`src/rtl/spi_pkg.sv`:
```
// rtl/spi_pkg.sv - shared SPI image-link types and default constants
package spi_pkg;

  typedef enum logic [2:0] {
    IDLE,
    SETUP,
    LOAD,
    SHIFT,
    HOLD,
    FINISH
  } spi_tx_state_t;

  localparam int SPI_CLK_DIV     = 4;
  localparam int SPI_FRAME_BYTES = 113;
  localparam int SPI_CS_GAP      = 4;

endpackage

```
`src/rtl/spi_image_sender_if.sv`:
```
// rtl/spi_image_sender_if.sv - byte stream feeding the SPI image sender
interface spi_image_sender_if;
  logic [7:0] tx_data;
  logic       tx_valid;
  logic       tx_ready;

  modport master (output tx_data, output tx_valid, input tx_ready);
  modport slave  (input tx_data, input tx_valid, output tx_ready);
endinterface

```
`src/rtl/spi_sclk_gen.sv`:
```
// rtl/spi_sclk_gen.sv - half-period counter emitting SCLK rise/fall strobes
module spi_sclk_gen #(
  parameter int CLK_DIV = 4
) (
  input  logic clk,
  input  logic rst,
  input  logic en_i,
  input  logic level_i,
  output logic rise_o,
  output logic fall_o
);

  localparam int CW = (CLK_DIV > 1) ? $clog2(CLK_DIV) : 1;

  logic [CW-1:0] cnt_q, cnt_d;
  logic          wrap;

  assign wrap = en_i && (cnt_q == CW'(CLK_DIV - 1));

  always_comb begin
    cnt_d = cnt_q;
    if (!en_i || wrap) begin
      cnt_d = '0;
    end else begin
      cnt_d = cnt_q + 1'b1;
    end
  end

  always_ff @(posedge clk) begin
    if (rst) begin
      cnt_q <= '0;
    end else begin
      cnt_q <= cnt_d;
    end
  end

  // The current SCLK level decides which edge the wrap produces.
  assign rise_o = wrap && !level_i;
  assign fall_o = wrap &&  level_i;

endmodule

```
`src/rtl/spi_image_sender.sv`:
```
// rtl/spi_image_sender.sv - SPI mode-0 transmitter sending one framed image per start
module spi_image_sender
  import spi_pkg::*;
#(
  parameter int CLK_DIV     = SPI_CLK_DIV,
  parameter int FRAME_BYTES = SPI_FRAME_BYTES,
  parameter int CS_GAP      = SPI_CS_GAP
) (
  input  logic                               clk,
  input  logic                               rst,
  input  logic                               start,
  spi_image_sender_if.slave                  tx,
  output logic                               SCLK,
  output logic                               COPI,
  output logic                               spi_cs_n,
  output logic                               busy,
  output logic                               done,
  output logic [$clog2(FRAME_BYTES+1)-1:0]   byte_count
);

  localparam int BCW = $clog2(FRAME_BYTES + 1);
  localparam int GW  = $clog2(CS_GAP + 1);

  spi_tx_state_t  state_q, state_d;
  logic [GW-1:0]  gap_q, gap_d;
  logic [2:0]     bit_q, bit_d;
  logic [7:0]     sr_q, sr_d;
  logic           sclk_q, sclk_d;
  logic           copi_q, copi_d;
  logic [BCW-1:0] cnt_q, cnt_d;
  logic           rise, fall;

  spi_sclk_gen #(.CLK_DIV(CLK_DIV)) u_sclk_gen (
    .clk     (clk),
    .rst     (rst),
    .en_i    (state_q == SHIFT),
    .level_i (sclk_q),
    .rise_o  (rise),
    .fall_o  (fall)
  );

  always_comb begin
    state_d     = state_q;
    gap_d       = gap_q;
    bit_d       = bit_q;
    sr_d        = sr_q;
    sclk_d      = sclk_q;
    copi_d      = copi_q;
    cnt_d       = cnt_q;
    tx.tx_ready = 1'b0;
    case (state_q)
      IDLE: begin
        if (start) begin
          state_d = SETUP;
          cnt_d   = '0;
          gap_d   = '0;
        end
      end
      SETUP: begin
        if (gap_q == GW'(CS_GAP - 1)) begin
          state_d = LOAD;
          gap_d   = '0;
        end else begin
          gap_d = gap_q + 1'b1;
        end
      end
      LOAD: begin
        tx.tx_ready = 1'b1;
        if (tx.tx_valid) begin
          sr_d    = tx.tx_data;
          copi_d  = tx.tx_data[7];
          bit_d   = '0;
          state_d = SHIFT;
        end
      end
      SHIFT: begin
        if (rise) begin
          sclk_d = 1'b1;
        end
        if (fall) begin
          sclk_d = 1'b0;
          if (bit_q == 3'd7) begin
            // COPI keeps bit 0 so it holds steady through any LOAD stall.
            cnt_d = (cnt_q == BCW'(FRAME_BYTES)) ? cnt_q : cnt_q + 1'b1;
            if (cnt_q < BCW'(FRAME_BYTES - 1)) begin
              state_d = LOAD;
            end else begin
              state_d = HOLD;
              gap_d   = '0;
            end
          end else begin
            sr_d   = {sr_q[6:0], 1'b0};
            copi_d = sr_q[6];
            bit_d  = bit_q + 1'b1;
          end
        end
      end
      HOLD: begin
        if (gap_q == GW'(CS_GAP - 1)) begin
          state_d = FINISH;
          gap_d   = '0;
        end else begin
          gap_d = gap_q + 1'b1;
        end
      end
      FINISH: begin
        state_d = IDLE;
      end
      default: begin
        state_d = IDLE;
      end
    endcase
  end

  always_ff @(posedge clk) begin
    if (rst) begin
      state_q <= IDLE;
      gap_q   <= '0;
      bit_q   <= '0;
      sr_q    <= '0;
      sclk_q  <= 1'b0;
      copi_q  <= 1'b0;
      cnt_q   <= '0;
    end else begin
      state_q <= state_d;
      gap_q   <= gap_d;
      bit_q   <= bit_d;
      sr_q    <= sr_d;
      sclk_q  <= sclk_d;
      copi_q  <= copi_d;
      cnt_q   <= cnt_d;
    end
  end

  assign busy       = (state_q != IDLE);
  assign done       = (state_q == FINISH);
  assign spi_cs_n   = !((state_q == SETUP) || (state_q == LOAD) ||
                        (state_q == SHIFT) || (state_q == HOLD));
  assign SCLK       = sclk_q;
  assign COPI       = copi_q;
  assign byte_count = cnt_q;

endmodule

```
`src/flat_wrapper.sv`:
```
// flat-port wrapper written by rule: the top's interface ports become plain ports
module spi_image_sender_flat import spi_pkg::*;
#(
  parameter int CLK_DIV     = SPI_CLK_DIV,
  parameter int FRAME_BYTES = SPI_FRAME_BYTES,
  parameter int CS_GAP      = SPI_CS_GAP
)
  (clk, rst, start, SCLK, COPI, spi_cs_n, busy, done, byte_count, tx_tx_data, tx_tx_valid, tx_tx_ready);
  spi_image_sender_if tx_i ();
  input  logic clk;
  input  logic rst;
  input  logic start;
  output logic SCLK;
  output logic COPI;
  output logic spi_cs_n;
  output logic busy;
  output logic done;
  output logic [$clog2(FRAME_BYTES+1)-1:0] byte_count;
  input wire logic [$bits(tx_i.tx_data)-1:0] tx_tx_data;
  input wire logic [$bits(tx_i.tx_valid)-1:0] tx_tx_valid;
  output wire logic [$bits(tx_i.tx_ready)-1:0] tx_tx_ready;
  assign tx_i.tx_data = tx_tx_data;
  assign tx_i.tx_valid = tx_tx_valid;
  assign tx_tx_ready = tx_i.tx_ready;
  spi_image_sender #(.CLK_DIV(CLK_DIV), .FRAME_BYTES(FRAME_BYTES), .CS_GAP(CS_GAP)) u_core (.clk(clk), .rst(rst), .start(start), .tx(tx_i), .SCLK(SCLK), .COPI(COPI), .spi_cs_n(spi_cs_n), .busy(busy), .done(done), .byte_count(byte_count));
endmodule
```
`config.mk`:
```
export PLATFORM = asap7
export DESIGN_NAME = spi_image_sender_flat
export DESIGN_NICKNAME = d
export VERILOG_FILES = /design/src/rtl/spi_pkg.sv /design/src/rtl/spi_image_sender_if.sv /design/src/rtl/spi_sclk_gen.sv /design/src/rtl/spi_image_sender.sv /design/src/flat_wrapper.sv
export SDC_FILE = /design/constraint.sdc
export NUM_CORES = 1
export LEC_CHECK = 0
export BUFFER_PORTS_ARGS = -buffer_cell BUFx4_ASAP7_75t_R
export CORE_ASPECT_RATIO = 0.5
export CORE_MARGIN = 2.5
export CORE_UTILIZATION = 30
export CORNER = BC
export CTS_BUF_LIST = BUFx16f_ASAP7_75t_R
export DETAILED_ROUTE_END_ITERATION = 8
export PLACE_DENSITY = 0.45
export SYNTH_ARGS = -nofsm -noshare
export SYNTH_HDL_FRONTEND = slang
export SYNTH_HIERARCHICAL = 1
export SYNTH_MINIMUM_KEEP_SIZE = 0
export SYNTH_SLANG_ARGS = --single-unit
```
`constraint.sdc`:
```
# times in ps, capacitances in fF
create_clock -name clk -period 340 [get_ports clk]
set_clock_uncertainty 20 [all_clocks]
set_input_delay 51 -clock clk [delete_from_list [all_inputs] [get_ports clk]]
set_output_delay 51 -clock clk [all_outputs]
set_load 2 [all_outputs]
```
# Word-level counts from Yosys, hierarchy flattened
# Index checks and enable logic that the tools add are counted.
[word_totals] out_inout_bits=13 inputBits=12 regBits=27
[op_classes] n_lt_le_gt_ge=1 n_eq_ne=18 reduce_logical=23 add_sub_neg=4 n_mux=34
[op_table] cell="7-bit two-way mux" n=7
[op_table] cell="3-bit two-way mux" n=15
[op_table] cell="7-bit one-hot mux with 2 select lines" n=2
[op_table] cell="3-bit one-hot mux with 5 select lines" n=1
[op_table] cell="2-bit != test, second input constant" n=5
[op_table] cell="5-bit AND reduction" n=2
[op_table] cell="3-bit by 2-bit equality test with 1-bit output, second input constant" n=3
[op_table] cell="3-bit equality test, second input constant" n=3
[op_table] cell="3-bit one-hot mux with 3 select lines" n=1
[op_table] cell="2-bit by 1-bit != test with 1-bit output, second input constant" n=4
[op_table] cell="7-bit by 1-bit adder with 7-bit output, second input constant" n=1
[op_table] cell="7-bit equality test, second input constant" n=1
[op_table] cell="7-bit < comparator, second input constant" n=1
[op_table] cell="3-bit by 1-bit adder with 3-bit output, second input constant" n=2
[op_table] cell="1-bit two-way mux" n=6
[op_table] cell="3-bit one-hot mux with 2 select lines" n=1
[op_table] cell="6-bit AND reduction" n=1
[op_table] cell="2-bit nonzero test" n=3
[op_table] cell="3-bit nonzero test" n=2
[op_table] cell="1-bit logical OR" n=4
[op_table] cell="4-bit AND reduction" n=1
[op_table] cell="2-bit OR reduction" n=2
[op_table] cell="3-bit by 1-bit equality test with 1-bit output, second input constant" n=1
[op_table] cell="1-bit logical AND" n=3
[op_table] cell="6 further kinds" n=8

# Longest topological paths before layout
# Gate-level depths: netlist of run 1.
[logic_depth] word_depth=5 mapped_depth=9 depth_no_buf=9

# Cells and area by module
# Netlist of run 1, hierarchy kept.
[modules_own_cells] mod="spi_image_sender" seq_area_each_um2=7.290 n_inst=1 cells_per_inst=178 area_per_inst_um2=22.409
[modules_own_cells] mod="spi_sclk_gen" seq_area_each_um2=0.583 n_inst=1 cells_per_inst=10 area_per_inst_um2=1.298

# Worst setup path before layout of run 1
# No wires, ideal clock.
[synth_timing] path_kind="flip-flop to flip-flop" from="register u_core.state_q[2]" to="register u_core.cnt_q[1] (netlist: u_core/byte_count[1])" path_stages_with_launch=10 arrival_time_ps=240.2 setup_time_ps=15.2 slack_ps=64.6 path_cell_list="DFFHQNx1 INVx2 OR3x1 INVx1 AND3x1 INVx1 OR4x1 OR4x1 OR4x1 OAI21x1"
[synth_between] elab_chain_len=5 elab_cells_between_ends=11 classes_between="5 x eq/ne; 1 x mux; 5 x reduce/logical"
[synth_rtl] element="start, declared" line_no="spi_image_sender.sv:24" text="spi_tx_state_t state_q, state_d;"
[synth_rtl] element="start signal, assigned" line_no="spi_image_sender.sv:125" text="state_q <= state_d;"
[synth_rtl] element="3-bit by 2-bit equality test with 1-bit output" line_no="spi_image_sender.sv:36" text=".en_i (state_q == SHIFT),"
[synth_rtl] element="1-bit logical AND" line_no="spi_sclk_gen.sv:18" text="assign wrap = en_i && (cnt_q == CW'(CLK_DIV - 1));"
[synth_rtl] element="1-bit logical AND" line_no="spi_sclk_gen.sv:39" text="assign fall_o = wrap && level_i;"
[synth_rtl] element="net u_core.fall" line_no="spi_image_sender.sv:31" text="logic rise, fall;"
[synth_rtl] element="2-bit by 1-bit != test with 1-bit output (no source line)"
[synth_rtl] element="5-bit AND reduction (no source line)"
[synth_rtl] element="end signal, assigned" line_no="spi_image_sender.sv:131" text="cnt_q <= cnt_d;"
[synth_rtl] element="end, declared" line_no="spi_image_sender.sv:30" text="logic [BCW-1:0] cnt_q, cnt_d;"
# The timed path passes the listed nets, and every way through them passes these cells.
# A chain may end at the register's enable or synchronous reset.

# Final worst setup path of run 1
# Ends and elaborated chain as after synthesis.

==> results of run 1 <==
[synth_stat cells (all sizes together)]
cell type,number,share of area (%)
XOR2,2,1.4
AOI21,10,4.9
NAND3,1,0.68
AO32,1,0.49
INV,24,4.6
OR3,11,4.1
AND5,4,2.0
AOI221,1,0.86
OA211,12,5.9
OR4,6,2.6
OAI21,3,1.5
AOI211,10,7.4
AND3,11,4.1
DFFHQN,27,33
AND2,6,2.2
NOR2,5,1.8
NOR3,2,1.4
XNOR2,1,0.68
BUF,8,3.4
AO21,14,5.2
AND4,3,1.3
OA21,8,3.4
NAND2,12,4.4
AO221,1,0.62
OR2,5,1.8
[through the flow]
| stage | instance area [um2] | instances | hold WS, ps |
|---|---|---|---|
| final | 28.1 | 256 | 19.5 |
| after global placement | 27.0 | 252 | 19.5 |
| after CTS | 28.1 | 256 | 20.0 |
| after global routing | 28.1 | 256 | 21.2 |
| after detailed placement | 27.0 | 252 | 19.5 |
| after floorplan | 23.7 | 188 | 17.3 |
[worst max-delay path: stages, from the launching register on]
cell,delay (ps)
DFFHQNx1,41
INVx2,12
OR3x1,25
INVx1,25
AND3x1,33
INVx1,8
OR4x1,26
OR4x1,41
OR4x1,33
OAI21x1,6
[power groups by stage]
stage	clock [W]	combinational [W]	sequential, W
6_report	0.000134	0.000231	0.000170
5_1_grt	0.000138	0.000243	0.000172
4_1_cts	0.000135	0.000233	0.000171
3_5_place_dp	0	0.000233	0.000174
3_3_place_gp	0	0.000233	0.000175
2_1_floorplan	0	0.000195	0.000176
[area by class of cell]
type	count	area, um2
fill	384	46.3
multi-input combinational	129	13.9
sequential	27	7.87
timing repair buffer	28	2.80
tap	44	1.28
inverter	24	1.09
clock buffer	3	0.962
clock inverter	1	0.117
[registers in the layout, summed over array words and instances (netlist names)]
signal                   cells
u_core/state_q               3
u_core/sr_q                  7
u_core/u_sclk_gen/cnt_q      2
u_core/COPI                  1
u_core/byte_count            7
u_core/bit_q                 3
u_core/SCLK                  1
u_core/gap_q                 3
[layer usage]
metal,routed length (um),vias up,share of wire [%]
M1,-,720,-
M2,228,951,45
M3,212,87,42
M4,55,13,11
M5,12,0,2.4
M6,0,0,0
M7,0,-,0
[logic make-up after synthesis]
family,after synthesis,synth area share (%)
simple gates,66,26.4
compound gates,60,30.3
buf+inv,32,8.00
flops,27,33.2
xor+xnor,3,2.09
[path summary, 6_finish.rpt]
| check | slack [ps] | cells past startpoint | endpoint |
|---|---|---|---|
| worst min-delay path | 19 | 1 | u_core/gap_q[2] |
| worst max register to register | 57 | 9 | u_core/byte_count[1] |
| worst max-delay path | 57 | 9 | u_core/byte_count[1] |
| worst min register to register | 19 | 1 | u_core/gap_q[2] |
==> flow_summary.ini, run 1 <==
[cts]
cts_setup_buffers = 0
cts_sinks = 27
post_cts_resized = 0
htreeDepth = 1
clkLatencyLatePin_ps = 31
clockBufferDepth = 2
root_buffer = BUFx16f
cts_tree = built
cts_buffers = 3
clk_pin_slew_ps = 11
cts_hold_repair.buffers = 0

[cells_and_area]
diodes = 0
final_common_cell = DFFHQNx1
fin_util_pct = 37.7
layout-drive-gt1-share_pct = 33.0
areaGrowthSynthToFinish_pct = 18.4
final_nets = 225
layout_common_cells = 27 x DFFHQNx1, 24 x BUFx4, 21 x INVx1

[timing]
max_slew.worst_pin.slew_ps = 68.6
setup_slack_ps = 57.3
maxSlewViolCount = 0
hold_viol = 0
layout_min_cycle_time_ps = 283
grt_setup_unrepaired = no
setup_viol = 0
relSlewSlack_pct = 78.6
fmax_mhz = 3540
fin_crit_sh_pct = 83.2
tns_ps = 0

[power]
p_leak_nw = 17.2
p_comb_share_pct = 43.1
ir_drop_mv = 6.25
p_sw_share_pct = 34.8
power_w = 0.000535
power_density_nw_per_um2 = 19100
seq_power_share_pct = 31.8
intPower_w = 0.000349
clkPwrFrac_pct = 25.0
p_sw_w = 0.000186

[worst_hold_path]
hold_start = u_core/gap_q[2]
hold_class = register to register

[critical_path]
critPathArrivalTime_ps = 283
critical_path_class = register to register
cp_max_fo = 9
required_ps = 341
crit_start = u_core/state_q[2]
worstSetupEndpointType = register
reg2reg_from = u_core/state_q[2]
startpoint_type = register

[floorplan]
ios = 25
fp.dieW_um = 17.6
rows = 22
die_h_um = 11.3
core-area_um2 = 74.4
die_area_um2 = 198
initial_utilization_pct = 31.9

[grt]
use_m3_pct = 5.44
grt_start_max_net_pins = 24
grt_remaining_overflow = 0
grtUsagem2_pct = 7.57
grt_pass1_wl_um = 802
use_m4_pct = 1.65
grt_pass1_vias = 1573
grt_busiest_layer = M2
grt_usage_pct = 3.15

[place]
pre_cts_slack_ps = 55.1
numPortBuffers = 24
place.gp.congestion = 0.517
place_hpwl_um = 385

[synth]
netlist_instances = 188
ys_seq_area_share_pct = 33.2
syn_area_um2 = 23.7
ys_seq_elements = 27
synth_nets = 200
avgSynthCellArea_um2 = 0.126
ys_warn_count = 34
yosysUniqueCellTypes = 32

[detailed_routing]
drt_iter0_drc = 39
via_count = 1771
dr.pass1.iters = 4
ant_nets = 0
vias_per_cell = 6.92
wl_per_cell_um = 1.99
wl_um = 509
drc = 0

[status]
status = finished, final reports clean

[job]
cap_violations = 0
No activity file was read; power rests on OpenSTA's default activity.
==> inputs of run 2 (changes only) <==
Settings changed: PLACE_DENSITY 0.45 to 0.47.
Clock period 340 ps to 230 ps, I/O delays scaled along.
==> run 2 against run 1 <==
The flow now finishes with violations (negative setup slack). Wire length grew 5.5%. Register-to-register slack lost 61 ps. Core utilization grew 2.5 points. Worst setup slack lost 61 ps. Final cell count grew 5.5%. Combinational power grew 68%. Power grew 63%. Critical path depth is the same. Maximum frequency grew 21%. Sequential power grew 48%. Non-clock buffer count grew 13.
==> flow_summary.ini, run 2 (synthesis results as in run 1) <==
[status]
status = complete, but fails checks
violations = negative setup slack

[cells_and_area]
final_nets = 239
fillCellCount = 385
layout_common_cells = 27 x DFFHQNx1, 24 x BUFx4, 19 x INVx1
multi_input_area_um2 = 14.4
final_common_cell = DFFHQNx1
diodes = 0
layout-drive-gt1-share_pct = 39.4
areaGrowthSynthToFinish_pct = 26.1
seqCellArea_um2 = 7.87

[critical_path]
worstSetupEndpointType = register
critical_path_class = register to register
required_ps = 231
cp_max_fo = 7
startpoint_type = register
critPathArrivalTime_ps = 235

[grt]
grt_pass1_wl_um = 842
grt_remaining_overflow = 0
grt_pass1_vias = 1710
grt_usage_pct = 3.37
grt_start_max_net_pins = 24

[place]
numPortBuffers = 24
place.gp.congestion = 0.508
place_hpwl_um = 402

[detailed_routing]
drc = 0
wl_m3_um = 223
m4_length_um = 42
vias_per_cell = 6.73
drt_iter0_drc = 19
wl_per_cell_um = 1.99
wl_um = 537
ant_nets = 0
via_count = 1818
dr.pass1.iters = 2
wl_m2_um = 247

[floorplan]
die_h_um = 11.3
initial_utilization_pct = 31.9
rows = 22
core-area_um2 = 74.4
ios = 25
die_area_um2 = 198
fp.dieW_um = 17.6

[timing]
grt_setup_unrepaired = yes
max_slew.worst_pin.slew_ps = 54.4
fin_crit_sh_pct = 102
finalHoldWorstSlack_ps = 10.5
setup_viol = 4
hold_viol = 0
fmax_mhz = 4280
layout_min_cycle_time_ps = 233
maxSlewViolCount = 0
setup_slack_ps = -3.49
relSlewSlack_pct = 83.0

[power]
ir_drop_mv = 8.87
p_leak_nw = 19.2
power_w = 0.000870
power_density_nw_per_um2 = 29100

[cts]
clkLatencyLatePin_ps = 31
cts_buffers = 3
clockBufferDepth = 2
cts_hold_repair.buffers = 0
cts_tree = built
htreeDepth = 1
cts_sinks = 27
clk_pin_slew_ps = 10
root_buffer = BUFx16f

[job]
cap_violations = 0

[worst_hold_path]
hold_class = input pin to register
[run 2: changes by cell type in the layout (fill, tap and decap cells not counted)]
cell     delta
AND2x2      -1
AND2x4      +1
AND3x1      -1
AND3x4      +1
AND5x1      -1
AND5x2      +1
BUFx16f     +1
BUFx3      +13
INVx1       -2
INVx2       +2
INVx6       -1
OA21x2      +1
OR4x1       -1
OR4x2       +1
[run 2: what timing repair did]
action                     CTS  global route
setup endpoints to repair    7            16
pin swaps                    1             1
resized for setup            1             1
cloned                       0             1
setup buffers                2             1
[run 2: worst paths after layout]
path | start | endpoint | slack, ps | cells past startpoint
max | u_core/state_q[2] | u_core/byte_count[1] | -3 | 9
min | rst | u_core/byte_count[2] | 11 | 2
max reg2reg | u_core/state_q[2] | u_core/byte_count[1] | -3 | 9
min reg2reg | u_core/sr_q[2] | u_core/sr_q[2] | 20 | 1
[run 2: where the power goes]
| group | total, W | leakage (nW) | internal [W] | switching (W) |
|---|---|---|---|---|
| Combinational | 0.000389 | 13.5 | 0.000195 | 0.000194 |
| Sequential | 0.000252 | 4.42 | 0.000232 | 0.0000193 |
| Clock | 0.000230 | 1.30 | 0.000158 | 0.0000712 |
| Total | 0.000870 | 19.2 | 0.000585 | 0.000285 |
[run 2: layout make-up]
| cell class | instances | share of cell area [%] |
|---|---|---|
| clock buffer | 4 | 4.29 |
| timing repair buffer | 41 | 13.2 |
| inverter | 24 | 3.75 |
| tap | 44 | 4.29 |
| sequential | 27 | 26.3 |
| multi-input combinational | 130 | 48.2 |
[run 2: worst max-delay path, stage by stage, from the launching register on]
cell and delay, ps:
DFFHQNx1 41, INVx2 7, OR3x1 25, INVx2 8, AND3x4 21, INVx2 4
OR4x1 21, OR4x2 39, OR4x1 29, OAI21x1 7
[run 2: through the flow]
step | setup WS, ps | instance area [um2] | utilization (%) | instances | TNS, ps
2_1_floorplan | -23.8 | 24.0 | - | 188 | -159
3_3_place_gp | -6.68 | 28.2 | 37.9 | 262 | -10.3
3_5_place_dp | -8.45 | 28.2 | 37.9 | 262 | -17.3
4_1_cts | -1.76 | 29.7 | 39.9 | 268 | -3.31
5_1_grt | -9.41 | 29.9 | 40.2 | 270 | -49.9
6_report | -3.49 | 29.9 | 40.2 | 270 | -8.03
[run 2: metal layers]
layer | share of wire (%) | GRT usage, % | vias to the layer above
M7 | 0 | 0 | -
M3 | 42 | 5.80 | 64
M1 | - | - | 751
M2 | 46 | 7.71 | 982
M6 | 0 | 0 | 0
M4 | 7.8 | 1.69 | 21
M5 | 4.3 | 1.29 | 0
==> inputs of run 3 (changes only) <==
Settings changed: MAX_ROUTING_LAYER from default to M5.
==> run 3 against run 2 <==
The flow still finishes with violations (negative setup slack). Core utilization rose by 0.24 points. Via count is 0.72% higher. Critical path depth unchanged. Critical endpoint unchanged. Largest cell class unchanged.
==> flow_summary.ini, run 3 (synthesis results as in run 1) <==
[cells_and_area]
final_area_um2 = 30.1
final_common_cell = DFFHQNx1
final_nets = 241
diodes = 0
areaGrowthSynthToFinish_pct = 26.9
layout_common_cells = 27 x DFFHQNx1, 24 x BUFx4, 19 x INVx1
layout-drive-gt1-share_pct = 39.9
instances_no_fill = 272
fillCellCount = 378

[timing]
fmax_mhz = 4290
grt_setup_unrepaired = yes
tns_ps = -7.13
setup_slack_ps = -3.25
hold_viol = 0
fin_crit_sh_pct = 101
maxSlewViolCount = 0
max_slew.worst_pin.slew_ps = 56.9
layout_min_cycle_time_ps = 233
relSlewSlack_pct = 82.2
setup_viol = 3

[cts]
clk_pin_slew_ps = 11
cts_hold_repair.buffers = 0
clkLatencyLatePin_ps = 31
root_buffer = BUFx16f
cts_tree = built
cts_buffers = 3
htreeDepth = 1
cts_sinks = 27
clockBufferDepth = 2

[detailed_routing]
dr.pass1.iters = 2
wl_um = 550
via_count = 1831
vias_per_cell = 6.73
drt_iter0_drc = 38
ant_nets = 0
wl_per_cell_um = 2.02
drc = 0

[critical_path]
cpPeakStageDelay_ps = 41
slowest_stage = DFFHQNx1
critPathArrivalTime_ps = 235
critical_path_class = register to register
startpoint_type = register
worstSetupEndpointType = register
path_common_cell = INVx2
cp_max_fo = 7
required_ps = 231
worstPathCellList = INVx2 > OR3x1 > INVx2 > AND3x4 > INVx2 > OR4x1 > OR4x2 > OR4x1 > OAI21x1

[floorplan]
rows = 22
initial_utilization_pct = 31.9
die_area_um2 = 198
core-area_um2 = 74.4
fp.dieW_um = 17.6
ios = 25
die_h_um = 11.3

[place]
post_dp_cell_area_um2 = 28.2
pre_cts_slack_ps = -8.74
place_hpwl_um = 404
place.gp.congestion = 0.551
placed_cells = 262
numPortBuffers = 24

[power]
clkPwrFrac_pct = 26.1
p_comb_share_pct = 45.3
p_sw_share_pct = 32.9
ir_drop_mv = 11.0
power_density_nw_per_um2 = 29300
seq_power_share_pct = 28.5
p_leak_nw = 19.5
intPower_w = 0.000591
p_sw_w = 0.000290

[status]
violations = negative setup slack
status = complete, but fails checks

[worst_hold_path]
hold_class = input pin to register

[job]
cap_violations = 0

[grt]
grt_pass1_wl_um = 866
grt_start_max_net_pins = 24
grt_usage_pct = 4.41
grt_remaining_overflow = 0
grt_pass1_vias = 1748
## run 3: changes by cell type in the layout (fill, tap and decap cells not counted), sizes merged
| cell | previous run | this run |
|---|---|---|
| BUF | 45 | 47 |
## run 3: final cells by class
| type | instances | area (um2) | share of cell area [%] |
|---|---|---|---|
| Tap cell | 44 | 1.28 | 4.27 |
| Multi-Input combinational cell | 130 | 14.3 | 47.7 |
| Sequential cell | 27 | 7.87 | 26.2 |
| Inverter | 24 | 1.12 | 3.73 |
| Timing Repair Buffer | 43 | 4.17 | 13.9 |
| Clock buffer | 4 | 1.28 | 4.27 |
## run 3: through the flow
| stage | total power (W) | utilization [%] | hold slack, ps |
|---|---|---|---|
| floorplan | 0.000553 | - | 17.3 |
| global placement | 0.000636 | 37.9 | 19.5 |
| detailed placement | 0.000636 | 37.9 | 19.4 |
| CTS | 0.000869 | 40.0 | 10.5 |
| global route | 0.000909 | 40.4 | 12.3 |
| finish | 0.000882 | 40.4 | 10.9 |
## run 3: path summary, 6_finish.rpt
kind                                             end  slack [ps]  depth (start not counted)              start
worst max-delay path            u_core/byte_count[1]          -3                          9  u_core/state_q[2]
worst min-delay path            u_core/byte_count[2]          11                          2                rst
worst max register to register  u_core/byte_count[1]          -3                          9  u_core/state_q[2]
worst min register to register        u_core/sr_q[3]          20                          1     u_core/sr_q[3]
## run 3: critical path, delay by kind of cell, from the launching register on
family | cells | cell delay [ps]
buffers and inverters | 3 | 20
flip-flops | 1 | 41
AO/OA/AOI/OAI | 1 | 6
AND/OR/NAND/NOR | 5 | 135
## run 3: per-layer routing
layer | wire length, um | track usage [%] | vias to the layer above
M1 | - | - | 755
M2 | 258 | 7.75 | 996
M3 | 232 | 6.05 | 60
M4 | 38 | 1.71 | 20
M5 | 21 | 1.01 | 0
M6 | 0 | - | 0
M7 | 0 | - | -
## run 3: timing repair
item                       in CTS  in global routing
pin swaps                       1                  3
setup endpoints to repair       9                 16
cloned                          0                  1
setup buffers                   3                  2
resized for setup               1                  0
## run 3: power by group through the flow
stage	clock network [W]	registers [W]	logic, W
3_5_place_dp	0	0.000257	0.000379
3_3_place_gp	0	0.000257	0.000379
6_report	0.000230	0.000252	0.000400
5_1_grt	0.000237	0.000253	0.000419
4_1_cts	0.000233	0.000252	0.000384
2_1_floorplan	0	0.000260	0.000293
